<file path="src/rtl/pc_pkg.sv">
// pc_pkg: shared state enum, default widths/vectors and the INC alignment mask for pc_gen
package pc_pkg;
  typedef enum logic [1:0] {BOOT, RUN, HALTED} state_t;
  localparam int XLEN_DEF = 32;
  localparam logic [31:0] RESET_VECTOR_DEF = 32'h0000_0000;
  function automatic logic [63:0] align_mask(input int unsigned inc);
    return ~(64'(inc) - 64'd1);
  endfunction
endpackage

</file>
<file path="src/rtl/pc_next_sel.sv">
// pc_next_sel: combinational next-PC priority mux (trap > redirect > advance > hold) with target alignment; trap path only under PC_TRAP_EN
module pc_next_sel import pc_pkg::*; #(
  parameter int XLEN = XLEN_DEF,
  parameter int INC = 4
) (
  input  state_t            state,
  input  logic [XLEN-1:0]   pc,
  input  logic [XLEN-1:0]   pc_inc,
  input  logic              ready,
  input  logic              redirect,
  input  logic [XLEN-1:0]   target,
  input  logic              halt,
`ifdef PC_TRAP_EN
  input  logic              trap,
  input  logic [XLEN-1:0]   trap_vector,
  output logic              trap_take,
`endif
  output logic [XLEN-1:0]   pc_next,
  output logic              jump,
  output logic              misaligned
);
  localparam logic [XLEN-1:0] MASK = XLEN'(align_mask(INC));
  logic active, redir_take, adv;
  logic [XLEN-1:0] jump_tgt;
  assign active = state != BOOT;
`ifdef PC_TRAP_EN
  assign trap_take = active && trap;
  assign redir_take = active && redirect && !trap_take;
  assign jump = trap_take || redir_take;
  assign jump_tgt = trap_take ? trap_vector : target;
`else
  assign redir_take = active && redirect;
  assign jump = redir_take;
  assign jump_tgt = target;
`endif
  assign adv = state == RUN && !halt && ready;
  assign pc_next = jump ? (jump_tgt & MASK) : adv ? pc_inc : pc;
  assign misaligned = redir_take && |(target & ~MASK);
endmodule

</file>
<file path="src/rtl/pc_gen.sv">
// pc_gen: fetch PC register with BOOT/RUN/HALTED FSM, valid/ready fetch handshake, redirect epoch and misalignment pulse; PC_TRAP_EN adds trap_i/trap_vector_i/epc_o
module pc_gen import pc_pkg::*; #(
  parameter int XLEN = XLEN_DEF,
  parameter logic [XLEN-1:0] RESET_VECTOR = XLEN'(RESET_VECTOR_DEF),
  parameter int INC = 4
) (
  input  logic            clk,
  input  logic            rst,
  output logic [XLEN-1:0] pc_o,
  output logic [XLEN-1:0] pc_plus_inc_o,
  output logic            pc_valid_o,
  input  logic            pc_ready_i,
  input  logic            redirect_i,
  input  logic [XLEN-1:0] redirect_target_i,
  input  logic            halt_i,
`ifdef PC_TRAP_EN
  input  logic            trap_i,
  input  logic [XLEN-1:0] trap_vector_i,
  output logic [XLEN-1:0] epc_o,
`endif
  output logic            epoch_o,
  output logic            misaligned_o
);
  state_t state;
  logic [XLEN-1:0] pc_next;
  logic jump, mis, go_run;
`ifdef PC_TRAP_EN
  logic trap_take;
`endif
  assign pc_plus_inc_o = pc_o + XLEN'(INC);
  // HALTED is left by any jump or by halt_i dropping; RUN enters HALTED only on halt without a jump
  assign go_run = state == BOOT || jump || !halt_i;
  pc_next_sel #(.XLEN(XLEN), .INC(INC)) u_sel (
    .state(state), .pc(pc_o), .pc_inc(pc_plus_inc_o), .ready(pc_ready_i),
    .redirect(redirect_i), .target(redirect_target_i), .halt(halt_i),
`ifdef PC_TRAP_EN
    .trap(trap_i), .trap_vector(trap_vector_i), .trap_take(trap_take),
`endif
    .pc_next(pc_next), .jump(jump), .misaligned(mis)
  );
  always_ff @(posedge clk or negedge rst)
    if (!rst) begin
      state <= BOOT;
      pc_o <= RESET_VECTOR;
      pc_valid_o <= 1'b0;
      epoch_o <= 1'b0;
      misaligned_o <= 1'b0;
`ifdef PC_TRAP_EN
      epc_o <= '0;
`endif
    end else begin
      state <= go_run ? RUN : HALTED;
      pc_valid_o <= go_run;
      pc_o <= pc_next;
      epoch_o <= epoch_o ^ jump;
      misaligned_o <= mis;
`ifdef PC_TRAP_EN
      if (trap_take) epc_o <= pc_o;
`endif
    end
endmodule
</file>
<file path="config.mk">
export PLATFORM = ihp-sg13g2
export DESIGN_NAME = pc_gen
export DESIGN_NICKNAME = d
export VERILOG_FILES = /design/src/rtl/pc_pkg.sv /design/src/rtl/pc_next_sel.sv /design/src/rtl/pc_gen.sv
export SDC_FILE = /design/constraint.sdc
export NUM_CORES = 1
export LEC_CHECK = 0
export ABC_AREA = 1
export BUFFER_PORTS_ARGS = -buffer_cell sg13g2_buf_4
export CELL_PAD_IN_SITES_DETAIL_PLACEMENT = 1
export CELL_PAD_IN_SITES_GLOBAL_PLACEMENT = 1
export CORE_MARGIN = 24
export CORE_UTILIZATION = 25
export CTS_BUF_LIST = sg13g2_buf_8
export DETAILED_ROUTE_END_ITERATION = 12
export PLACE_DENSITY = 0.71
export SKIP_LAST_GASP = 1
export SYNTH_ARGS = -nofsm -noshare
export SYNTH_HDL_FRONTEND = slang
export SYNTH_SLANG_ARGS = --single-unit
export TNS_END_PERCENT = 100
</file>
<file path="constraint.sdc">
create_clock -name clk -period 3.3 [get_ports clk]
set_input_delay 0.66 -clock clk [delete_from_list [all_inputs] [get_ports clk]]
set_output_delay 0.66 -clock clk [all_outputs]
set_load 0.01 [all_outputs]
</file>
# Word level (Yosys, flattened, before mapping)
# Cells that the tools add are included.
# totals
ff_bits	37
output_inout_bits	67
elab_cells	22
# op_classes
addsub	1
bitwise	1
n_mux	3
n_reduce_logical	11
n_eq_ne	1
# op_table
operator	count
32-bit two-way mux	2
32-bit by 3-bit adder with 32-bit output (second input constant)	1
1-bit logical AND	4
2-bit nonzero test	2
2-bit by 1-bit equality test with 1-bit output (second input constant)	1
2-bit zero test	1
1-bit logical OR	2
2-bit two-way mux	1
2-bit OR reduction	1
1-bit zero test	1
1-bit XOR	1

# Logic depth before layout (Yosys ltp)
# Gate-level depths: netlist of run 1.
# depth
word_depth	5
ltp_mapped	15
mapped_depth_nobuf	15

# Modules after synthesis
# A second synthesis of run 1 with hierarchy kept.
# unflattened
hier_cells	365
area_unflattened_um2	4385.4
# modules_own_cells
mod	seq_area_each_um2	area_per_inst_um2	instances	cells_per_inst
pc_gen	1763.6	2623.6	1	124
pc_next_sel	0.0	1761.8	1	241

# Least setup slack after synthesis of run 1
# No wires, ideal clock.
# synth_timing
path_kind	reg-to-output
start	register pc_o[2]
end	output pc_plus_inc_o[31]
path_stages_with_launch	14
n_path_buf	0
setup_slack_ps	300
t_arrival_ps	2340
cell_sequence	dfrbpq_1 -> nand3_1 -> nor3_2 -> nand4_1 -> nor3_2 -> nand4_1 -> nor3_2 -> nand4_1 -> nor3_2 -> nand4_1 -> nor3_2 -> nand3_1 -> nand2b_2 -> and2_1
# synth_via
elab_chain_len	1
# synth_lines
item	line_no	source
from (decl)	pc_gen.sv:9	output logic [XLEN-1:0] pc_o,
from (signal assigned)	pc_gen.sv:54	pc_o <= pc_next;
32-bit by 3-bit adder with 32-bit output	pc_gen.sv:30	assign pc_plus_inc_o = pc_o + XLEN'(INC);
to (decl)	pc_gen.sv:10	output logic [XLEN-1:0] pc_plus_inc_o,
# Every way passes these cells.

# Worst setup path in the final report of run 1
# layout_timing
start	register pc_o[3]
end	output pc_plus_inc_o[31]
# The elaborated chain is that of the path after synthesis.

==> flow_summary.toml, run 1 <==
[power_and_ir_drop]
seq_power_share_pct = 50.2
fin_total_pwr_mw = 1.348
p_clk_share_pct = 25.0
power.share.switching_pct = 24.54
total_switching_power_uw = 330.6
pwr-share-comb_pct = 24.8
irDropWorstVdd_uv = 4448
power.leakage_nw = 501.0
power.density_cell_area_nw_per_um2 = 251.9
cell_internal_power_mw = 1.016

[floorplan]
die_area_um2 = 27520
fp.dieW_um = 165.9
n_tap_cell = 0
pin_count = 104
row_count = 30
core_region_area_um2 = 13340
die_y_um = 165.9
initial_core_util_pct = 26.05

[grt]
pin_count_of_the_biggest_net_entering_global_routing = 9
overflow = 0
vias_in_the_first_global_route = 2229
grt_first_pass_wirelength_um = 17180
antenna_found_initial = 0
groute.usage.overall_pct = 5.623

[yosys]
netlist_top_cells_area = "sg13g2_dfrbpq_1 (48%), sg13g2_a22oi_1 (8.4%), sg13g2_inv_1 (8.0%)"
synth_seq_cells = 34
ys.flop_type = "sg13g2_dfrbpq_1"
post-synth-top-area-cell = "sg13g2_dfrbpq_1"
synth_area_per_cell_um2 = 14.24
postSynthCellCount = 244
synth_area_um2 = 3475
synth.lib_cells_used.distinct = 20
synth_top_area_share_pct = 47.95
seq_area_frac_synth_pct = 47.95
synth.yosys.warnings = 1

[sta]
clock.fmax_mhz = 320.9
timing.final.setup_violations = 0
fin_worst_skew_ns = 0.004028
final_hold_viol_count = 0
timing.final.max_slew_violations = 0
max_slew.worst_pin.slew_ns = 0.2966
max_slew_margin_pct = 88.17
finalCritPeriodShare_pct = 94.44
drv_fanout = 0
finalWorstPathRequiredPeriod_ns = 3.116

[cts]
tritoncts.num_buffers = 9
clkLatencyLatePin_ns = 0.17
ctsLongestPathBuffers = 2
cts_sinks = 34
hold_buffers = 0
clock_tree_from_tritoncts = "done"
clock-root-buffer = "sg13g2_buf_8"
clk_pin_slew_worst_paths_ns = 0.03
cts-htree-levels = 3

[placement]
placement.io_buffers = 99
routabilityCongestion = 0.5167
dpl.hpwl_um = 9150
place_inst = 351

[setup_path]
worstPathBufferInverterCount = 1
critPathTopFamily = "simple AND/OR/NAND/NOR gates"
critical_path_arrival_ns = 2.46
path_common_cell = "sg13g2_nor3_2"
cp_cell_sequence = "nand3_1 -> nor3_2 -> nand4_1 -> nor3_2 -> nand4_1 -> nor3_2 -> nand4_1 -> nor3_2 -> nand4_1 -> nor3_2 -> nand3_1 -> nand2b_2 -> and2_1 -> buf_4"
path_max_fanout = 5
timing.critical_path.depth = 14
cp-start-kind = "register"
worstPathRequired_ns = 2.64
cpPeakStageDelay_ns = 0.20
worst_r2r_path_depth = 15
crit_type = "register to output port"
reg2reg_setup_slack_ns = 0.93
reg2reg_from = "pc_o[3]"
crit_path_top_delay_cell = "sg13g2_dfrbpq_2"
r2r_end = "pc_o[29]"
cp-end-kind = "output port"

[worst_hold_path]
holdPathEnd = "epoch_o"
timing.hold.worst.start = "epoch_o"
hold-path-cell-count = 1
hold_class = "register to register"

[cells_and_area]
fin_util_pct = 40.12
num-nets-final = 416
flow.area_growth_from_synthesis_pct = 53.99
post_route_cells_drive_above_1_share_pct = 31.07
diodes = 0
finish.cell_count_without_fillers = 383
fillCellCount = 979

[drt]
vias = 2130
detail_route.drc_violations = 0
drt-wirelength-per-cell_um = 29.80
drtPass1Iterations = 4
postRouteAntennaNets = 0
drt-total-wl_um = 11410
initialDrtViolationCount = 110
drt-vias-per-instance = 5.561

[status]
outcome = "completed"

[job]
timing.max_cap.violations = 0
## per-stage QoR
step | worst slack, ns | setup TNS, ns | hold slack, ns | instance area, um^2
5_1_grt | -0.02853 | -0.04814 | 0.3093 | 5351
2_1_floorplan | 0.2996 | 0 | 0.2812 | 3496
3_3_place_gp | 0.08239 | 0 | 0.2696 | 4970
4_1_cts | 0.04061 | 0 | 0.2898 | 5253
3_5_place_dp | -0.06787 | -0.09575 | 0.2768 | 4970
6_report | 0.1836 | 0 | 0.2838 | 5351
## routing by layer
metal | routed length (um) | share of wire, % | GRT usage [%]
Metal4 | 182 | 1.6 | 0
Metal3 | 4383 | 38 | 7.637
Metal2 | 6846 | 60 | 15.77
Metal5 | 0 | 0 | 0
## sequential cells by signal, summed over array words and instances (netlist names)
| signal | cells |
|---|---|
| pc_o | 30 |
| state | 2 |
| misaligned_o | 1 |
| epoch_o | 1 |
## cell type report
type	count	area, um^2	share of cell area (%)
Clock buffer	9	212.3	3.967
Timing Repair Buffer	133	1686	31.50
Inverter	51	277.6	5.188
Multi-Input combinational cell	146	1442	26.96
Sequential cell	34	1671	31.23
Tie cell	4	29.03	0.5426
Clock inverter	6	32.66	0.6104
## kinds of logic after synthesis
kind of cell | after synthesis | share of synthesized area (%)
AND/OR/NAND/NOR | 69 | 17.50
buffers and inverters | 63 | 10.50
AO/OA/AOI/OAI | 62 | 17.57
flip-flops | 34 | 47.95
XOR/XNOR | 15 | 6.268
other | 1 | 0.2089
## what timing repair did
action                                 4_1_cts  5_1_grt
setup endpoints to repair                    5        5
pin swaps                                    4       10
setup buffers                                5       12
endpoints found under the hold margin        0        0
resized for setup                            0        4
## layout by cell type (no fill, tap or decap)
master and n:
sg13g2_a21oi_1 6, sg13g2_a21oi_2 1, sg13g2_a22oi_1 27, sg13g2_and2_1 3
sg13g2_and3_1 1, sg13g2_buf_1 33, sg13g2_buf_2 1, sg13g2_buf_4 99
sg13g2_buf_8 9, sg13g2_dfrbpq_1 31, sg13g2_dfrbpq_2 3, sg13g2_inv_1 57
sg13g2_nand2_1 13, sg13g2_nand2b_1 2, sg13g2_nand2b_2 1, sg13g2_nand3_1 4
sg13g2_nand4_1 5, sg13g2_nor2_1 27, sg13g2_nor2b_1 5, sg13g2_nor3_1 3
sg13g2_nor3_2 5, sg13g2_o21ai_1 28, sg13g2_tielo 4, sg13g2_xnor2_1 10
sg13g2_xor2_1 5
## worst register-to-register path, stage delays in order, from the launching register on
cell and delay (ns):
sg13g2_dfrbpq_2 0.20, sg13g2_nand3_1 0.13, sg13g2_nor3_2 0.14, sg13g2_nand4_1 0.16
sg13g2_nor3_2 0.17, sg13g2_nand4_1 0.20, sg13g2_nor3_2 0.16, sg13g2_nand4_1 0.17
sg13g2_nor3_2 0.15, sg13g2_nand4_1 0.18, sg13g2_nor3_2 0.17, sg13g2_buf_2 0.14
sg13g2_a21oi_2 0.05, sg13g2_nor2b_1 0.09, sg13g2_nand2_1 0.08, sg13g2_nand2_1 0.05
## power by group through the flow
stage / Clock, mW / Sequential (mW) / Combinational (mW)
5_1_grt: 0.367 / 0.686 / 0.368
3_5_place_dp: 0 / 0.680 / 0.335
3_3_place_gp: 0 / 0.678 / 0.331
6_report: 0.337 / 0.677 / 0.334
2_1_floorplan: 0 / 0.679 / 0.113
4_1_cts: 0.347 / 0.677 / 0.337
## cells in the mapped netlist (all sizes together) (7+ instances only)
library cell / instances
nor2: 27
dfrbpq: 34
nor3: 8
a22oi: 27
buf: 12
o21ai: 28
xnor2: 10
a21oi: 7
nand2: 13
inv: 51
## how the worst max path moves through the flow
stage,startpoint,to,slack [ns]
after floorplan,pc_o[2],pc_plus_inc_o[31],0.30
final,pc_o[3],pc_plus_inc_o[31],0.18
after detailed placement,pc_o[2],pc_plus_inc_o[31],-0.07
after global placement,pc_o[2],pc_plus_inc_o[31],0.08
after global routing,pc_o[3],pc_plus_inc_o[31],-0.03
after CTS,pc_o[2],pc_plus_inc_o[31],0.04
Power figures use the tool's default switching activity.
==> run 2: changes to the inputs <==
CORE_ASPECT_RATIO = 0.6   (was not set)
CORE_UTILIZATION = 36   (was 25)
PLACE_DENSITY = 0.93   (was 0.71)
==> run 2 against run 1 <==
  * Via count is 5.0% higher
  * Largest cell class unchanged
  * Combinational power is 2% higher
  * Critical path type unchanged
  * Sequential share of layout area is 0.83 points lower
  * Non-clock buffer count is 19 higher
  * Count of clock-buffer cells in the layout stayed put
  * Register-to-register slack worse by 0.18 ns
  * Sequential power hardly changed
==> flow_summary.toml, run 2 (synthesis results as in run 1) <==
[power_and_ir_drop]
irDropWorstVdd_uv = 4756
power.leakage_nw = 225.2
power.density_cell_area_nw_per_um2 = 245.8

[grt]
groute.usage.overall_pct = 7.461
grt_first_pass_wirelength_um = 17900
overflow = 0
pin_count_of_the_biggest_net_entering_global_routing = 9
antenna_found_initial = 0
vias_in_the_first_global_route = 2385

[floorplan]
row_count = 19
die_area_um2 = 21700
n_tap_cell = 0
fp.dieW_um = 174.8
pin_count = 104
core_region_area_um2 = 9101
initial_core_util_pct = 38.18
die_y_um = 124.1

[cells_and_area]
num-nets-final = 435
seq_area_um2 = 1671
reg.largest.list = "pc_o x30, state x2"
largest-register = "pc_o"
fillCellCount = 640
diodes = 0
post_route_cell_area_um2 = 5498
post_route_cells_drive_above_1_share_pct = 30.35
multi_input_combinational_cell_area_um2 = 1450
flow.area_growth_from_synthesis_pct = 58.22
leading_cell_type_in_the_layout_fill_and_taps_excluded = "sg13g2_buf_4"
layout.cells.most_common_list = "sg13g2_buf_4 (99), sg13g2_inv_1 (56), sg13g2_buf_1 (52)"
max_ffs_per_register = 30

[job]
timing.max_cap.violations = 0

[cts]
tritoncts.num_buffers = 9
clock-root-buffer = "sg13g2_buf_8"
clock_tree_from_tritoncts = "done"
cts-htree-levels = 3
clk_pin_slew_worst_paths_ns = 0.03
cts_sinks = 34
ctsLongestPathBuffers = 2
clkLatencyLatePin_ns = 0.17

[worst_hold_path]
hold_class = "register to register"
timing.hold.worst.start = "epoch_o"

[sta]
finalSetupTns_ns = 0
final_hold_viol_count = 0
clock.fmax_mhz = 318.6
finalWorstPathRequiredPeriod_ns = 3.138
max_slew_margin_pct = 90.20
timing.final.max_slew_violations = 0
drv_fanout = 0
final_critical_path_setup_slack_ns = 0.1617
timing.final.setup_violations = 0
max_slew.worst_pin.slew_ns = 0.2458
fin_worst_skew_ns = 0.003805
finalCritPeriodShare_pct = 95.10

[placement]
placed_area_um2 = 4977
placement.setup.worst_slack_ns = -0.2033
routabilityCongestion = 0.5531
placement.io_buffers = 99
dpl.hpwl_um = 9458

[drt]
drt-wirelength-per-cell_um = 30.90
vias = 2237
initialDrtViolationCount = 115
postRouteAntennaNets = 0
drt-total-wl_um = 12420
drt-vias-per-instance = 5.565
drtPass1Iterations = 4
detail_route.drc_violations = 0

[setup_path]
reg2reg_setup_slack_ns = 0.75
reg2reg_from = "pc_o[4]"
cp-start-kind = "register"
path_max_fanout = 4
critical_path_arrival_ns = 2.48
critPathCapture = "pc_plus_inc_o[21]"
cp-end-kind = "output port"
crit_type = "register to output port"
r2r_end = "pc_o[21]"
startpoint = "pc_o[4]"
worstPathRequired_ns = 2.64
worst_r2r_path_depth = 24

[status]
outcome = "completed"
[run 2: cell types whose count changed in the layout (fill, tap and decap cells not counted)]
cell and delta:
sg13g2_buf_1 +19, sg13g2_inv_1 -1, sg13g2_inv_2 +1, sg13g2_nor2_1 -2
sg13g2_nor2_2 +2
[run 2: repair_timing]
action / 4_1_cts / 5_1_grt
gates cloned: 0 / 0
resized for setup: 0 / 7
pin swaps: 8 / 11
setup buffers: 21 / 14
hold buffers: 0 / 0
endpoints found under the setup margin: 6 / 12
hold endpoints to repair: 0 / 0
[run 2: power by group]
group / internal [mW] / switching, mW
Sequential: 0.631 / 0.0494
Combinational: 0.182 / 0.160
Clock: 0.205 / 0.123
[run 2: how the worst min path moves through the flow]
stage,cells after the start,end
3_3_place_gp,1,epoch_o
6_report,1,epoch_o
5_1_grt,1,epoch_o
3_5_place_dp,1,epoch_o
2_1_floorplan,1,epoch_o
4_1_cts,1,epoch_o
[run 2: critical path, cell delays in order (launching register included)]
cell and delay, ns:
sg13g2_dfrbpq_2 0.20, sg13g2_nand3_1 0.13, sg13g2_nor3_2 0.15, sg13g2_nand4_1 0.17
sg13g2_nor3_2 0.14, sg13g2_nand4_1 0.16, sg13g2_nor3_2 0.14, sg13g2_nand4_1 0.12
sg13g2_buf_2 0.12, sg13g2_buf_1 0.07, sg13g2_buf_1 0.07, sg13g2_buf_1 0.06
sg13g2_buf_1 0.06, sg13g2_buf_1 0.07, sg13g2_buf_1 0.07, sg13g2_buf_1 0.07
sg13g2_buf_1 0.06, sg13g2_buf_1 0.06, sg13g2_buf_1 0.09, sg13g2_inv_2 0.04
sg13g2_a21oi_2 0.06, sg13g2_nor2_2 0.08, sg13g2_buf_4 0.10
[run 2: routing by layer]
metal	wire (um)	GRT usage, %
Metal5	28	0
Metal3	5724	12.73
Metal2	6386	17.53
Metal4	281	0.1020
[run 2: per-stage QoR]
stage / hold WS (ns) / utilization, % / cells / power [mW]
floorplan: 0.2812 / - / 247 / 0.7927
global placement: 0.2721 / 54.68 / 352 / 1.008
detailed placement: 0.2774 / 54.68 / 352 / 1.017
CTS: 0.2861 / 59.05 / 388 / 1.348
global route: 0.2952 / 60.41 / 402 / 1.415
finish: 0.2872 / 60.41 / 402 / 1.351
[run 2: area by class of cell]
cell class | count | share of cell area, %
clock inverter | 6 | 0.5941
timing repair buffer | 152 | 33.17
sequential | 34 | 30.40
clock buffer | 9 | 3.861
tie | 4 | 0.5281
multi-input combinational | 146 | 26.37
inverter | 51 | 5.083
==> run 3: changes to the inputs <==
ABC_CLOCK_PERIOD_IN_PS = 3300   (was not set)
BUFFER_PORTS_ARGS = -buffer_cell sg13g2_buf_2   (was -buffer_cell sg13g2_buf_4)
==> run 3 against run 2 <==
  * Maximum frequency is 0.50% lower
  * Total power decreased by 4.7%
  * Cell count shrank 1.7%
  * Sequential share of layout area grew 3.7 points
  * Die area unchanged
  * Setup slack lost 0.016 ns
  * Flip-flop and latch count stayed put
  * Clock power hardly changed
  * Critical path type unchanged
  * Critical endpoint is now pc_plus_inc_o[31]
==> flow_summary.toml, run 3 (synthesis results as in run 1) <==
[setup_path]
cp_cell_sequence = "nand3_1 -> nor3_2 -> nand4_1 -> nor3_2 -> nand4_1 -> nor3_2 -> nand4_1 -> nor3_2 -> nand4_1 -> buf_1 -> nor3_2 -> buf_2 -> nand4_1 -> and2_1 -> buf_2"
cpPeakStageDelay_ns = 0.20
critical_path_arrival_ns = 2.49
critPathTopFamily = "simple AND/OR/NAND/NOR gates"
worstPathRequired_ns = 2.64
cp-end-kind = "output port"
cp-start-kind = "register"
reg2reg_setup_slack_ns = 0.87
worstPathBufferInverterCount = 3
crit_type = "register to output port"
crit_path_top_delay_cell = "sg13g2_dfrbpq_2"
path_max_fanout = 4

[sta]
fin_worst_skew_ns = 0.001918
max_slew.worst_pin.slew_ns = 0.2486
timing.final.max_slew_violations = 0
clock.fmax_mhz = 317.0
grt_setup_unrepaired = "yes"
drv_fanout = 0
finalSetupTns_ns = 0
final_hold_viol_count = 0
timing.final.setup_violations = 0
finalCritPeriodShare_pct = 95.58
final.hold.worst_slack_ns = 0.2768
final_critical_path_setup_slack_ns = 0.1459
finalWorstPathRequiredPeriod_ns = 3.154
max_slew_margin_pct = 90.09

[grt]
overflow = 0
pin_count_of_the_biggest_net_entering_global_routing = 9
groute.usage.overall_pct = 6.964
grt_first_pass_wirelength_um = 17060
vias_in_the_first_global_route = 2358
antenna_found_initial = 0

[placement]
placement.io_buffers = 99
placement.setup.worst_slack_ns = -0.2809
routabilityCongestion = 0.5572
dpl.hpwl_um = 9222
placed_area_um2 = 4431
place_inst = 351

[floorplan]
initial_core_util_pct = 38.18
row_count = 19
n_tap_cell = 0
die_y_um = 124.1
die_area_um2 = 21700
fp.dieW_um = 174.8
core_region_area_um2 = 9101
pin_count = 104

[cells_and_area]
fillCellCount = 673
largest-register = "pc_o"
fin_util_pct = 53.93
reg.largest.list = "pc_o x30, state x2"
layout.cells.most_common_list = "sg13g2_buf_2 (101), sg13g2_inv_1 (57), sg13g2_buf_1 (44)"
seq_area_um2 = 1671
post_route_cell_area_um2 = 4908
finish.cell_count_without_fillers = 395
max_ffs_per_register = 30
post_route_cells_drive_above_1_share_pct = 30.89
num-nets-final = 428
multi_input_combinational_cell_area_um2 = 1450
leading_cell_type_in_the_layout_fill_and_taps_excluded = "sg13g2_buf_2"
flow.area_growth_from_synthesis_pct = 41.25
diodes = 0

[drt]
postRouteAntennaNets = 0
detail_route.drc_violations = 0
initialDrtViolationCount = 96
drt-wirelength-per-cell_um = 29.77
vias = 2209
drt-vias-per-instance = 5.592
drt-total-wl_um = 11760
drtPass1Iterations = 4

[power_and_ir_drop]
power.leakage_nw = 247.5
irDropWorstVdd_uv = 3466
power.density_cell_area_nw_per_um2 = 262.3
fin_total_pwr_mw = 1.287

[cts]
cts_sinks = 34
clk_pin_slew_worst_paths_ns = 0.03
cts-htree-levels = 3
tritoncts.num_buffers = 9
clock-root-buffer = "sg13g2_buf_8"
ctsLongestPathBuffers = 2
clkLatencyLatePin_ns = 0.17
clock_tree_from_tritoncts = "done"
hold_buffers = 0

[job]
timing.max_cap.violations = 0

[status]
outcome = "completed"

[worst_hold_path]
hold_class = "register to register"
## run 3: changes by cell type in the layout (fill, tap and decap cells not counted), sizes merged
| cell | previous run | this run |
|---|---|---|
| buf | 161 | 154 |
## run 3: final cells by class
cell class	count	area share, %
sequential	34	34.05
tie	4	0.5915
multi-input combinational	146	29.54
clock buffer	9	4.325
timing repair buffer	145	25.18
inverter	51	5.656
clock inverter	6	0.6654
## run 3: worst paths after layout
path / start / to / depth (start not counted)
min in group asynchronous: rst / pc_o[4] / 1
max in group asynchronous: rst / pc_o[13] / 3
min: epoch_o / epoch_o / 1
max: pc_o[4] / pc_plus_inc_o[31] / 15
max reg2reg: pc_o[4] / pc_o[28] / 15
min reg2reg: epoch_o / epoch_o / 1
## run 3: report_power, final
group          internal [mW]  switching (mW)
registers              0.630          0.0472
logic                  0.125           0.156
clock network          0.205           0.123
## run 3: per-layer routing
layer | up-vias | GRT usage (%) | routed length, um | part of all wire, %
Metal2 | 1041 | 16.27 | 5933 | 50
Metal4 | 0 | 0 | 304 | 2.6
Metal1 | 1117 | - | - | -
Metal5 | - | 0 | 0 | 0
Metal3 | 51 | 12.03 | 5523 | 47
## run 3: what timing repair did
item                                    in CTS  in global routing
setup buffers                               12                 17
pin swaps                                    7                 12
resized for setup                            0                  7
endpoints found under the setup margin       6                  7
